[config.mk]
export PLATFORM = asap7
export DESIGN_NAME = pipe_stage_skid
export DESIGN_NICKNAME = d
export VERILOG_FILES = /design/src/rtl/pipe_stage_skid.sv
export SDC_FILE = /design/constraint.sdc
export NUM_CORES = 1
export LEC_CHECK = 0
export BUFFER_PORTS_ARGS = -buffer_cell BUFx2_ASAP7_75t_R
export CELL_PAD_IN_SITES_DETAIL_PLACEMENT = 1
export CELL_PAD_IN_SITES_GLOBAL_PLACEMENT = 2
export CORE_AREA = 1.5 1.5 29.3 29.5
export CORNER = WC
export DETAILED_ROUTE_END_ITERATION = 16
export DIE_AREA = 0 0 30.8 31
export PLACE_DENSITY_LB_ADDON = 0.1
export SETUP_SLACK_MARGIN = 30.0
export SLEW_MARGIN = 25
export SYNTH_ARGS = -nofsm -noshare
export SYNTH_HDL_FRONTEND = slang
export SYNTH_SLANG_ARGS = --single-unit
[constraint.sdc]
# times in ps, capacitances in fF
create_clock -name clk -period 605 [get_ports clk]
set_input_delay 60.5 -clock clk [delete_from_list [all_inputs] [get_ports clk]]
set_output_delay 60.5 -clock clk [all_outputs]
set_load 1 [all_outputs]
[src/rtl/pipe_stage_skid.sv]
// Pipeline-stage register with a two-entry skid buffer.
// Upstream ready comes from registers only, so back-pressure never forms a
// combinational path across the stage. A synchronous flush kills held and
// incoming entries. Control fields read as NOP whenever the stage is empty.
// Saturating stall and bubble counters support performance analysis.
module pipe_stage_skid #(
    parameter int CTRL_W = 8,
    parameter int DATA_W = 134,
    parameter int CNT_W  = 16
) (
    input  logic              clk,
    input  logic              reset,
    input  logic              flush,
    input  logic              in_valid,
    output logic              in_ready,
    input  logic [CTRL_W-1:0] in_ctrl,
    input  logic [DATA_W-1:0] in_data,
    output logic              out_valid,
    input  logic              out_ready,
    output logic [CTRL_W-1:0] out_ctrl,
    output logic [DATA_W-1:0] out_data,
    output logic [1:0]        occupancy,
    output logic [CNT_W-1:0]  stall_cnt,
    output logic [CNT_W-1:0]  bubble_cnt
);

    // Occupancy states. The encoding keeps bit 0 as "main valid" and bit 1 as
    // "skid valid", so the illegal skid-only case is the unused code 2'b10.
    typedef enum logic [1:0] {
        EMPTY = 2'b00,
        ONE   = 2'b01,
        FULL  = 2'b11
    } state_t;

    localparam logic [CNT_W-1:0] CNT_ONE = {{(CNT_W-1){1'b0}}, 1'b1};
    localparam logic [CNT_W-1:0] CNT_MAX = {CNT_W{1'b1}};

    state_t              r_state;
    state_t              w_nextState;
    logic [CTRL_W-1:0]   r_mainCtrl;
    logic [DATA_W-1:0]   r_mainData;
    logic [CTRL_W-1:0]   r_skidCtrl;
    logic [DATA_W-1:0]   r_skidData;
    logic [CNT_W-1:0]    r_stallCnt;
    logic [CNT_W-1:0]    r_bubbleCnt;
    logic                w_mainValid;
    logic                w_skidValid;
    logic                w_acc;
    logic                w_deq;
    logic                w_loadMainIn;
    logic                w_loadMainSkid;
    logic                w_loadSkid;

    assign w_mainValid = (r_state != EMPTY);
    assign w_skidValid = (r_state == FULL);

    assign in_ready   = !w_skidValid && !reset;
    assign w_acc      = in_valid && in_ready;
    assign w_deq      = w_mainValid && out_ready;

    assign out_valid  = w_mainValid;
    assign out_ctrl   = w_mainValid ? r_mainCtrl : '0;
    assign out_data   = r_mainData;
    assign occupancy  = w_mainValid ? (w_skidValid ? 2'd2 : 2'd1) : 2'd0;
    assign stall_cnt  = r_stallCnt;
    assign bubble_cnt = r_bubbleCnt;

    // Occupancy state register; reset drops every held entry.
    always_ff @(posedge clk) begin
        if (reset) begin
            r_state <= EMPTY;
        end else begin
            r_state <= w_nextState;
        end
    end

    // Next occupancy and which registers load; flush overrides every load.
    always_comb begin
        w_nextState    = r_state;
        w_loadMainIn   = 1'b0;
        w_loadMainSkid = 1'b0;
        w_loadSkid     = 1'b0;
        case (r_state)
            EMPTY: begin
                if (w_acc) begin
                    w_loadMainIn = 1'b1;
                    w_nextState  = ONE;
                end
            end
            ONE: begin
                if (w_deq && w_acc) begin
                    w_loadMainIn = 1'b1;
                end else if (w_deq) begin
                    w_nextState = EMPTY;
                end else if (w_acc) begin
                    w_loadSkid  = 1'b1;
                    w_nextState = FULL;
                end
            end
            FULL: begin
                if (w_deq) begin
                    w_loadMainSkid = 1'b1;
                    w_nextState    = ONE;
                end
            end
            default: begin
                w_nextState = EMPTY;
            end
        endcase
        if (flush) begin
            w_nextState    = EMPTY;
            w_loadMainIn   = 1'b0;
            w_loadMainSkid = 1'b0;
            w_loadSkid     = 1'b0;
        end
    end

    // Payload registers; they keep their contents when the stage empties.
    always_ff @(posedge clk) begin
        if (reset) begin
            r_mainCtrl <= '0;
            r_mainData <= '0;
            r_skidCtrl <= '0;
            r_skidData <= '0;
        end else begin
            if (w_loadMainIn) begin
                r_mainCtrl <= in_ctrl;
                r_mainData <= in_data;
            end else if (w_loadMainSkid) begin
                r_mainCtrl <= r_skidCtrl;
                r_mainData <= r_skidData;
            end
            if (w_loadSkid) begin
                r_skidCtrl <= in_ctrl;
                r_skidData <= in_data;
            end
        end
    end

    // Saturating performance counters, sampled on the pre-update state.
    always_ff @(posedge clk) begin
        if (reset) begin
            r_stallCnt  <= '0;
            r_bubbleCnt <= '0;
        end else begin
            if (w_mainValid && !out_ready && (r_stallCnt != CNT_MAX)) begin
                r_stallCnt <= r_stallCnt + CNT_ONE;
            end
            if (!w_mainValid && (r_bubbleCnt != CNT_MAX)) begin
                r_bubbleCnt <= r_bubbleCnt + CNT_ONE;
            end
        end
    end

    // Simulation guard: a skid entry without a main entry must never exist.
    always_ff @(posedge clk) begin
        if (!reset) begin
            assert (r_state == EMPTY || r_state == ONE || r_state == FULL);
        end
    end

endmodule

; ---- After elaboration in Yosys (flattened, before gate mapping)
; Index checks and enable logic that the tools add are counted.
[totals]
register_bits = 318
word_cells = 57
input_bits = 147
ramBits = 0
latchBits = 0
mem_count = 0
mem_bits_ro = 0
[classes]
add_sub_neg = 2
eq_ne = 8
n_reduce_logical = 16
n_mul = 0
shift = 0
n_lt_le_gt_ge = 0
mux = 24
bitwise = 0
n_div = 0
[op_table]
columns = cell, n
row1 = $mux 134, 2
row2 = $add 16x1->16 const B, 2
row3 = $ne 16x16->1 const B, 2
row4 = $mux 8, 3
row5 = $mux 2, 7
row6 = $mux 1, 10
row7 = $logic_and 1x1->1, 7
row8 = $pmux 2 s3, 1
row9 = $logic_not 1->1, 4
row10 = $ne 2x2->1 const B, 2
row11 = $reduce_and 4->1, 1
row12 = $reduce_bool 2->1, 2
row13 = $ne 3x3->1 const B, 1
row14 = $eq 2x1->1 const B, 1
row15 = $eq 2x2->1 const B, 1
row16 = $logic_not 2->1, 1
row17 = $ne 2x1->1 const B, 1
row18 = $pmux 1 s2, 1
row19 = $reduce_or 2->1, 1

; ---- Logic depth before layout (Yosys ltp)
; Gate-level depths: netlist of run 1.
[logic_depth]
ltp_word = 9
mapped_depth = 9

; ---- Worst setup path after synthesis of run 1
; No wires, ideal clock.
[synth_path]
path_kind = reg2reg
start = reg r_state[0]
end = reg r_skidData[100]
t_required_ps = 577.4
t_arrival_ps = 406.3
path_buffers = 5
path_stages_with_launch = 10
path_slack_ps = 171.1
period_less_slack_ps = 433.9
path_cell_list = DFFHQNx1 -> BUFx3 -> OR2x2 -> OR4x1 -> BUFx3 -> BUFx3 -> BUFx3 -> NAND2x1 -> OA211x2 -> BUFx2
[synth_between]
elab_chain_len = 9
word_cells_on_any_way = 13
cone_classes = 2 x eq/ne / 5 x mux / 6 x reduce/logical
[synth_lines]
columns = item, line_no
row1 = from (decl), 38  ; state_t r_state;
row2 = from (signal assigned), 73  ; r_state <= w_nextState;
row3 = $eq 2x2->1, 55  ; assign w_skidValid = (r_state == FULL);
row4 = $logic_not 1->1, 57  ; assign in_ready = !w_skidValid && !reset;
row5 = $logic_and 1x1->1, 57
row6 = $logic_and 1x1->1, 58  ; assign w_acc = in_valid && in_ready;
row7 = $mux 1, 95  ; end else if (w_acc) begin
row8 = $mux 1, 93  ; end else if (w_deq) begin
row9 = $mux 1, 91  ; if (w_deq && w_acc) begin
row10 = $mux 1 (*), 83  ; case (r_state)
row11 = $mux 1 (*), 110  ; if (flush) begin
row12 = to (signal assigned), 135  ; r_skidData <= in_data;
row13 = to (decl), 43  ; logic [DATA_W-1:0] r_skidData;
; Mark *: on every way between the ends. The rest lies on a longest branch, timed or not.
; A chain may end at the register's enable or synchronous reset.

; ---- Worst setup path after layout of run 1
[layout_path]
start = reg r_state[0]
end = reg r_skidData[56]
; The elaborated chain is that of the path after synthesis.

==> impl_metrics.env, run 1 <==
export IMPL_max_freq_mhz=1955
export IMPL_wl_m3_mm=2.658
export IMPL_critPathLaunchType="flop"
export IMPL_synth_cell_types=28
export IMPL_die_h_um=31
export IMPL_p_sw_share_pct=23.26
export IMPL_p_int_mw=0.7657
export IMPL_critPathCaptureType="flop"
export IMPL_power_density_nw_per_um2=3722
export IMPL_drt_wirelength_per_cell_um=2.458
export IMPL_netlist_instances=1768
export IMPL_seq_power_share_pct=51.2
export IMPL_clock_sinks=318
export IMPL_pwr_share_comb_pct=10.1
export IMPL_period_needed_ps=511.5
export IMPL_status="finished clean"
export IMPL_start_util_pct=29.76
export IMPL_h_tree_depth=1
export IMPL_via_per_inst=6.696
export IMPL_clockPowerShare_pct=38.8
export IMPL_mostFrequentLayoutCells="570 x BUFx2, 318 x DFFHQNx1, 298 x AND2x2"
export IMPL_drc=0
export IMPL_fin_setup_tns_ps=0
export IMPL_netlist_area_um2=229.7
export IMPL_fin_crit_sh_pct=84.55
export IMPL_diodes=0
export IMPL_numPortBuffers=324
export IMPL_grt_pass1_wl_mm=8.897
export IMPL_syn_area_per_cell_um2=0.1299
export IMPL_numCtsBuffers=21
export IMPL_place_gp_congestion=0.5360
export IMPL_ant_nets=0
export IMPL_cp_max_fo=30
export IMPL_drv_slew=0
export IMPL_ys_ff_latch=318
export IMPL_synth_top_area_share_pct=40.37
export IMPL_clock_path_buffers=3
export IMPL_hold_class="in -> reg"
export IMPL_m2Wirelength_mm=2.557
export IMPL_postCtsSetupRepairBufs=0
export IMPL_grt_pass1_vias=15690
export IMPL_die_w_um=30.80
export IMPL_ioPinCount=325
export IMPL_ys_warn_count=1
export IMPL_dr_wl_m4_um=409
export IMPL_fin_worst_skew_ps=12.27
export IMPL_clk_latency_ps=130
export IMPL_vias=15920
export IMPL_area_growth_pct=17.33
export IMPL_syn_nets=1915
export IMPL_p_sw_mw=0.2333
export IMPL_drt_total_wl_mm=5.846
export IMPL_grt_usage_pct=7.137
export IMPL_cts_tree="built"
export IMPL_fillers=4406
export IMPL_core_um2=771.9
export IMPL_setup_viol=0
export IMPL_yosysSeqAreaShare_pct=40.37
export IMPL_synth_top_area_cell="DFFHQNx1"
export IMPL_grt_ovfl_total=0
export IMPL_arrival_ps=613
export IMPL_critPathRequiredTime_ps=707
export IMPL_crit_type="reg -> reg"
export IMPL_worstMarginPinSlew_ps=197.8
export IMPL_die_area_um2=954.8
export IMPL_nets=2253
export IMPL_slew_limit_headroom_pct=38.18
export IMPL_root_buffer="BUFx8"
export IMPL_drt_iter0_drc=215
export IMPL_first_pass_iters=4
export IMPL_grt_max_degree=53
export IMPL_rows=103
export IMPL_cap_violations=0
export IMPL_rsz0062_at_grt="false"
export IMPL_synth_area_leaders="DFFHQNx1 40%, AND2x2 11%, AOI211x1 11%, BUFx2 7.9%, OA211x2 7.5%"
export IMPL_cts_hold_fix_buffers=193
export IMPL_mostFrequentLayoutCell="BUFx2"
export IMPL_max_vdd_ir_drop_mv=1.806
export IMPL_power_leakage_nw=4070
export IMPL_dpl_hpwl_mm=4.149
export IMPL_hold_slack_ps=7.548
export IMPL_ctsResizeCount=0
export IMPL_drive_above_1_share_pct=58.92
export IMPL_clkTransAtPathRegs_ps=23
export IMPL_hold_viol=0
## cells in the mapped netlist
library cell  count
AOI211x1        147
XOR2x2            1
OAI21x1           4
OR2x2             5
BUFx6f            2
OA21x2          148
OR5x1             3
AND3x1           13
NAND2x1         150
BUFx2           248
AND4x1            2
INVx1           171
BUFx3            33
XNOR2x2           9
OR4x1            15
OR5x2             2
AO221x1           1
AND3x2            1
INVx2             1
AND2x2          298
NOR3x1            4
OR3x1            12
NOR2x1           20
AO21x1            7
OA211x2         148
DFFHQNx1        318
AND5x1            2
AOI21x1           3
## worst paths after layout
kind                                    from                           to  slack, ps  cells past startpoint
hold reg to reg   stall_cnt[15]$_SDFFE_PP0P_   stall_cnt[15]$_SDFFE_PP0P_         85                      1
setup reg to reg     r_state[0]$_SDFFE_PP0P_  r_skidData[56]$_SDFFE_PP0P_         93                      5
hold / removal                         reset   stall_cnt[14]$_SDFFE_PP0P_          8                      3
setup / recovery     r_state[0]$_SDFFE_PP0P_  r_skidData[56]$_SDFFE_PP0P_         93                      5
## power by group through the flow
stage | Clock [mW] | Combinational [mW] | Sequential [mW]
global placement | 0 | 0.0832 | 0.530
finish | 0.389 | 0.101 | 0.513
global route | 0.415 | 0.108 | 0.513
detailed placement | 0 | 0.0843 | 0.530
floorplan | 0 | 0.0547 | 0.528
CTS | 0.400 | 0.101 | 0.513
## worst max-delay path, stage by stage (launching register included)
cell	delay [ps]
DFFHQNx1	117
OR2x2	52
OR4x1	126
BUFx3	96
NAND2x1	32
OA211x2	44
## layout make-up
class / instances / area, um^2 / area share, %
multi-input cells: 995 / 108.2 / 40.13
flip-flops and latches: 318 / 92.73 / 34.41
repair buffers: 598 / 45.40 / 16.85
inverters: 172 / 7.582 / 2.813
clock buffers: 30 / 7.523 / 2.792
well taps: 258 / 7.523 / 2.792
clock inverters: 7 / 0.5686 / 0.2110
## logic make-up (layout without fill, tap and decap cells)
family	Yosys count	after routing	share of synthesized area (%)
buf+inv	455	807	12.54
compound gates	458	458	25.98
flops	318	318	40.37
simple gates	527	527	20.42
xor+xnor	10	10	0.6983
## registers in the layout (all words and copies together), names as in the netlist
name	count
out_data	134
r_skidData	134
bubble_cnt	16
stall_cnt	16
r_mainCtrl	8
r_skidCtrl	8
r_state	2
## routing by layer
layer / part of all wire [%] / up-vias / GRT usage, %
M1: - / 6377 / -
M2: 44 / 8753 / 16.64
M3: 45 / 584 / 13.94
M4: 7.0 / 208 / 2.460
M5: 3.8 / 0 / 1.768
M6: 0 / 0 / 0
M7: 0 / - / 0
## stage by stage
stage | util, % | setup WS [ps] | cell area, um^2 | std cells | total power [mW]
final | 34.91 | 93.47 | 269.5 | 2378 | 1.003
after global routing | 34.91 | 64.28 | 269.5 | 2378 | 1.036
after CTS | 34.69 | 90.81 | 267.7 | 2354 | 1.015
after detailed placement | 31.81 | 94.98 | 245.6 | 2124 | 0.6139
after global placement | 31.73 | 99.31 | 244.9 | 2122 | 0.6128
after floorplan | - | 171.1 | 229.7 | 1768 | 0.5825
Note: power is estimated with default switching activity, not from simulation.
==> inputs of run 2 (changes only) <==
==> constraint.sdc (replaced) <==
# times in ps, capacitances in fF
create_clock -name clk -period 510 [get_ports clk]
set_input_delay 51 -clock clk [delete_from_list [all_inputs] [get_ports clk]]
set_output_delay 51 -clock clk [all_outputs]
set_load 1 [all_outputs]
==> run 2 against run 1 <==
Effect of this change:
- register-to-register slack worse by 50 ps
- core utilization is 0.95 points higher
- cell count is 3.9% higher
- critical path depth is 2 higher
- via count is 2.3% higher
- total power is 20% higher
- largest cell class unchanged
- clock skew is 0.39 ps higher
- sequential share of layout area is 0.91 points lower
==> impl_metrics.env, run 2 (synthesis gave the netlist of run 1 again) <==
export IMPL_cap_violations=0
export IMPL_fin_worst_skew_ps=12.66
export IMPL_gr_usage_m4_pct=2.480
export IMPL_start_util_pct=29.76
export IMPL_vias=16280
export IMPL_ant_nets=0
export IMPL_hold_slack_ps=10.15
export IMPL_place_gp_congestion=0.5248
export IMPL_critPathRequiredTime_ps=615
export IMPL_worstMarginPinSlew_ps=200.7
export IMPL_setup_viol=0
export IMPL_clock_sinks=318
export IMPL_slew_limit_headroom_pct=37.27
export IMPL_root_buffer="BUFx8"
export IMPL_grt_pass1_vias=16170
export IMPL_fillers=4574
export IMPL_numPortBuffers=324
export IMPL_top_usage_layer="M2"
export IMPL_fin_util_pct=35.87
export IMPL_status="finished clean"
export IMPL_place_inst=2130
export IMPL_drt_iter0_drc=227
export IMPL_grt_pass1_wl_mm=9.271
export IMPL_drv_slew=0
export IMPL_grt_max_degree=59
export IMPL_ioPinCount=325
export IMPL_cp_max_fo=39
export IMPL_fin_setup_tns_ps=0
export IMPL_rows=103
export IMPL_diodes=0
export IMPL_crit_type="reg -> reg"
export IMPL_die_h_um=31
export IMPL_power_density_nw_per_um2=4357
export IMPL_h_tree_depth=1
export IMPL_first_pass_iters=4
export IMPL_critPathLaunchType="flop"
export IMPL_arrival_ps=572
export IMPL_dpl_hpwl_mm=4.185
export IMPL_nets=2347
export IMPL_fin_ws_ps=43.56
export IMPL_mostFrequentLayoutCells="653 x BUFx2, 317 x DFFHQNx1, 298 x AND2x2"
export IMPL_drive_above_1_share_pct=60.69
export IMPL_drc=0
export IMPL_grt_ovfl_total=0
export IMPL_grt_m2_usage_pct=17.44
export IMPL_die_area_um2=954.8
export IMPL_via_per_inst=6.589
export IMPL_crit_slowest_cell="DFFHQNx1"
export IMPL_rsz0062_at_grt="true"
export IMPL_core_um2=771.9
export IMPL_grt_util_m3_pct=14.67
export IMPL_drt_total_wl_mm=6.066
export IMPL_drt_wirelength_per_cell_um=2.455
export IMPL_pre_cts_ws_ps=58.71
export IMPL_max_freq_mhz=2144
export IMPL_grt_usage_pct=7.458
export IMPL_layout_cells_non_filler=2471
export IMPL_clkTransAtPathRegs_ps=24
export IMPL_slowest_delay_ps=81
export IMPL_power_leakage_nw=4191
export IMPL_numCtsBuffers=21
export IMPL_hold_class="in -> reg"
export IMPL_clock_path_buffers=3
export IMPL_final_area_um2=276.8
export IMPL_dpl_cell_area_um2=246.1
export IMPL_clk_latency_ps=133
export IMPL_max_vdd_ir_drop_mv=2.132
export IMPL_die_w_um=30.80
export IMPL_area_growth_pct=20.54
export IMPL_critPathCaptureType="flop"
export IMPL_finalPower_mw=1.206
export IMPL_hold_viol=0
export IMPL_cts_tree="built"
export IMPL_period_needed_ps=466.4
export IMPL_fin_crit_sh_pct=91.46
export IMPL_mostFrequentLayoutCell="BUFx2"
export IMPL_path_cells="BUFx2 -> OR2x2 -> OR4x1 -> BUFx6f -> BUFx10 -> NAND2x1 -> OA211x2"
## run 2: cell types whose count changed in the layout (fill, tap and decap cells not counted)
| cell | previous run | this run |
|---|---|---|
| INVx5 | 2 | 1 |
| BUFx6f | 13 | 15 |
| INVx3 | 5 | 1 |
| BUFx3 | 10 | 15 |
| BUFx5 | 5 | 7 |
| DFFHQNx2 | 0 | 1 |
| BUFx2 | 570 | 653 |
| BUFx12f | 0 | 1 |
| BUFx16f | 20 | 18 |
| BUFx10 | 3 | 6 |
| DFFHQNx1 | 318 | 317 |
| BUFx4f | 4 | 7 |
| INVx8 | 0 | 1 |
## run 2: area by class of cell
type,instances,area (um^2),share of cell area (%)
multi-input cells,995,108.2,39.07
flip-flops and latches,318,92.74,33.50
repair buffers,692,52.65,19.02
clock buffers,33,7.873,2.844
inverters,172,7.582,2.739
well taps,258,7.523,2.718
clock inverters,3,0.3208,0.1159
## run 2: worst paths after layout
path,from,end,slack [ps],depth (start not counted)
hold reg to reg,bubble_cnt[15]$_SDFFE_PP0P_,bubble_cnt[15]$_SDFFE_PP0P_,85,1
setup reg to reg,r_state[0]$_SDFFE_PP0P_,r_skidData[115]$_SDFFE_PP0P_,44,7
setup / recovery,r_state[0]$_SDFFE_PP0P_,r_skidData[115]$_SDFFE_PP0P_,44,7
hold / removal,in_data[36],out_data[36]$_SDFFE_PP0P_,10,4
## run 2: repair_timing
| item | in CTS | in global routing |
|---|---|---|
| endpoints found under the setup margin | 8 | 32 |
| gates resized for setup | 2 | 7 |
| hold buffers | 295 | 8 |
| hold endpoints to repair | 286 | 8 |
| setup buffers | 2 | 0 |
## run 2: power breakdown
| part | switching, mW | internal (mW) | total, mW |
|---|---|---|---|
| registers | 0.00808 | 0.600 | 0.609 |
| clock network | 0.217 | 0.251 | 0.468 |
| logic | 0.0541 | 0.0720 | 0.129 |
| total | 0.279 | 0.923 | 1.21 |
## run 2: critical path: cells and delay by family, from the launching register on
kind                   cells  cell delay [ps]
AO/OA/AOI/OAI              1               42
AND/OR/NAND/NOR            3              143
flip-flops                 1               81
buffers and inverters      3              148
## run 2: metal layers
metal  part of all wire [%]  vias to the layer above  routed length [um]
M6                        0                        0                   0
M4                      7.0                      211                 427
M2                       44                     8874                2651
M3                       46                      633                2767
M1                        -                     6564                   -
M5                      3.6                        0                 219
M7                        0                        -                   0
==> inputs of run 3 (changes only) <==
--- a/config.mk
+++ b/config.mk
@@ -6,13 +6,12 @@
 export NUM_CORES = 1
 export LEC_CHECK = 0
 export BUFFER_PORTS_ARGS = -buffer_cell BUFx2_ASAP7_75t_R
-export CELL_PAD_IN_SITES_DETAIL_PLACEMENT = 1
-export CELL_PAD_IN_SITES_GLOBAL_PLACEMENT = 2
 export CORE_AREA = 1.5 1.5 29.3 29.5
 export CORNER = WC
+export CTS_CLUSTER_SIZE = 12
 export DETAILED_ROUTE_END_ITERATION = 16
 export DIE_AREA = 0 0 30.8 31
-export PLACE_DENSITY_LB_ADDON = 0.1
+export GPL_TIMING_DRIVEN = 0
 export SETUP_SLACK_MARGIN = 30.0
 export SLEW_MARGIN = 25
 export SYNTH_ARGS = -nofsm -noshare
==> run 3 against run 2 <==
Effect of this change:
- clock-buffer cell count shrank 2
- first-iteration DRC count decreased by 19%
- flip-flop and latch count stayed put
- critical path depth grew 2
==> impl_metrics.env, run 3 (synthesis gave the netlist of run 1 again) <==
export IMPL_cts_tree="built"
export IMPL_wl_m3_mm=3.045
export IMPL_numCtsBuffers=30
export IMPL_rr_worst_depth=9
export IMPL_rows=103
export IMPL_mostFrequentLayoutCells="808 x BUFx2, 318 x DFFHQNx1, 297 x AND2x2"
export IMPL_pre_cts_ws_ps=-0.1882
export IMPL_path_delay_family="buffers and inverters"
export IMPL_rrSetupSlack_ps=34
export IMPL_die_w_um=30.80
export IMPL_p_int_mw=0.9903
export IMPL_final_area_um2=293.3
export IMPL_power_leakage_nw=4665
export IMPL_grt_pass1_vias=16970
export IMPL_min_path_cells=4
export IMPL_pwr_share_comb_pct=10.7
export IMPL_diodes=0
export IMPL_cap_violations=0
export IMPL_m2Wirelength_mm=2.712
export IMPL_place_gp_congestion=0.5379
export IMPL_crit_slowest_cell="DFFHQNx1"
export IMPL_fin_util_pct=37.99
export IMPL_layout_cells_non_filler=2662
export IMPL_start_util_pct=29.76
export IMPL_p_sw_share_pct=22.36
export IMPL_drc=0
export IMPL_critPathRequiredTime_ps=625
export IMPL_dpl_cell_area_um2=260.8
export IMPL_numPortBuffers=324
export IMPL_die_h_um=31
export IMPL_fin_worst_skew_ps=18.48
export IMPL_critPathLaunchType="flop"
export IMPL_drt_iter0_drc=184
export IMPL_grt_ovfl_total=0
export IMPL_die_area_um2=954.8
export IMPL_h_tree_depth=1
export IMPL_critPathCaptureType="flop"
export IMPL_place_inst=2350
export IMPL_fillers=3629
export IMPL_max_freq_mhz=2099
export IMPL_core_um2=771.9
export IMPL_clock_path_buffers=3
export IMPL_hold_end="out_data[89]$_SDFFE_PP0P_"
export IMPL_dpl_hpwl_mm=4.714
export IMPL_fin_setup_tns_ps=0
export IMPL_via_per_inst=6.625
export IMPL_fin_ws_ps=33.68
export IMPL_clkTransAtPathRegs_ps=19
export IMPL_setup_viol=0
export IMPL_area_growth_pct=27.68
export IMPL_grt_max_degree=15
export IMPL_slowest_delay_ps=79
export IMPL_dr_wl_m4_um=504
export IMPL_clockPowerShare_pct=41.7
export IMPL_crit_type="reg -> reg"
export IMPL_mostFrequentLayoutCell="BUFx2"
export IMPL_hp_start="in_data[89]"
export IMPL_root_buffer="BUFx8"
export IMPL_arrival_ps=591
export IMPL_nets=2551
export IMPL_grt_usage_pct=7.966
export IMPL_max_vdd_ir_drop_mv=2.645
export IMPL_fin_crit_sh_pct=93.40
export IMPL_drt_wirelength_per_cell_um=2.449
export IMPL_vias=17640
export IMPL_ioPinCount=325
export IMPL_clock_sinks=318
export IMPL_path_cells="BUFx6f -> OR2x2 -> OR4x1 -> BUFx3 -> BUFx10 -> BUFx6f -> NAND2x1 -> OA211x2 -> BUFx2"
export IMPL_r2r_start="r_state[0]$_SDFFE_PP0P_"
export IMPL_hold_viol=0
export IMPL_clk_latency_ps=146
export IMPL_worst_path_most_repeated_cell="BUFx6f"
export IMPL_r2r_end="r_skidData[47]$_SDFFE_PP0P_"
export IMPL_p_sw_mw=0.2866
export IMPL_ant_nets=0
export IMPL_seq_power_share_pct=47.6
export IMPL_cp_max_fo=10
export IMPL_critPathBufInv=5
export IMPL_period_needed_ps=476.3
export IMPL_grt_pass1_wl_mm=9.742
export IMPL_postCtsSetupRepairBufs=0
export IMPL_drive_above_1_share_pct=63.73
export IMPL_power_density_nw_per_um2=4370
export IMPL_drt_total_wl_mm=6.518
export IMPL_status="finished clean"
export IMPL_drv_slew=0
export IMPL_first_pass_iters=4
export IMPL_worstMarginPinSlew_ps=107.8
export IMPL_rsz0062_at_grt="true"
export IMPL_slew_limit_headroom_pct=66.30
export IMPL_hold_class="in -> reg"
[run 3: worst max-delay path by stage]
stage | from | to | slack [ps] | cells past startpoint
2_1_floorplan | r_state[0]$_SDFFE_PP0P_ | r_skidData[100]$_SDFFE_PP0P_ | 76 | 9
3_3_place_gp | r_state[0]$_SDFFE_PP0P_ | out_data[18]$_SDFFE_PP0P_ | 8 | 8
3_5_place_dp | r_state[0]$_SDFFE_PP0P_ | out_data[16]$_SDFFE_PP0P_ | -0.2 | 8
4_1_cts | r_state[0]$_SDFFE_PP0P_ | r_mainCtrl[6]$_SDFFE_PP0P_ | 21 | 8
5_1_grt | r_state[0]$_SDFFE_PP0P_ | r_skidData[47]$_SDFFE_PP0P_ | 21 | 9
6_report | r_state[0]$_SDFFE_PP0P_ | r_skidData[47]$_SDFFE_PP0P_ | 34 | 9
[run 3: power groups by stage]
stage / Combinational (mW) / Sequential, mW / Clock, mW
2_1_floorplan: 0.0644 / 0.626 / 0
3_3_place_gp: 0.106 / 0.627 / 0
3_5_place_dp: 0.107 / 0.627 / 0
4_1_cts: 0.136 / 0.610 / 0.543
5_1_grt: 0.145 / 0.610 / 0.564
6_report: 0.137 / 0.610 / 0.534
[run 3: final cells by class]
| type | count | area (um^2) | area share (%) |
|---|---|---|---|
| inverter | 172 | 7.538 | 2.570 |
| clock inverter | 1 | 0.1021 | 0.03480 |
| tap | 258 | 7.523 | 2.565 |
| buffer | 283 | 23.62 | 8.054 |
| multi-input combinational | 995 | 108.2 | 36.90 |
| sequential | 318 | 92.73 | 31.62 |
| timing repair buffer | 604 | 44.03 | 15.01 |
| clock buffer | 31 | 9.506 | 3.242 |
[run 3: metal layers]
metal / up-vias / track usage [%] / share of wire [%]
M4: 217 / 2.413 / 7.7
M7: - / 0 / 0
M2: 9573 / 18.38 / 42
M1: 6959 / - / -
M5: 0 / 1.813 / 3.9
M6: 0 / 0 / 0
M3: 888 / 16.08 / 47
[run 3: metrics by stage]
step                power [mW]  hold WS (ps)
floorplan               0.6904         44.00
global placement        0.7332         81.08
detailed placement      0.7341         83.32
CTS                      1.289       0.07092
global route             1.319     0.0006106
finish                   1.282         6.326
[run 3: worst min-delay path: stages]
cell and delay (ps):
BUFx2 25, BUFx2 28, AND2x2 29, OA21x2 34
[run 3: timing repair]
action | in CTS | in global routing
resized for setup | 54 | 42
endpoints found under the hold margin | 288 | 10
hold buffers | 270 | 10
setup endpoints to repair | 268 | 264
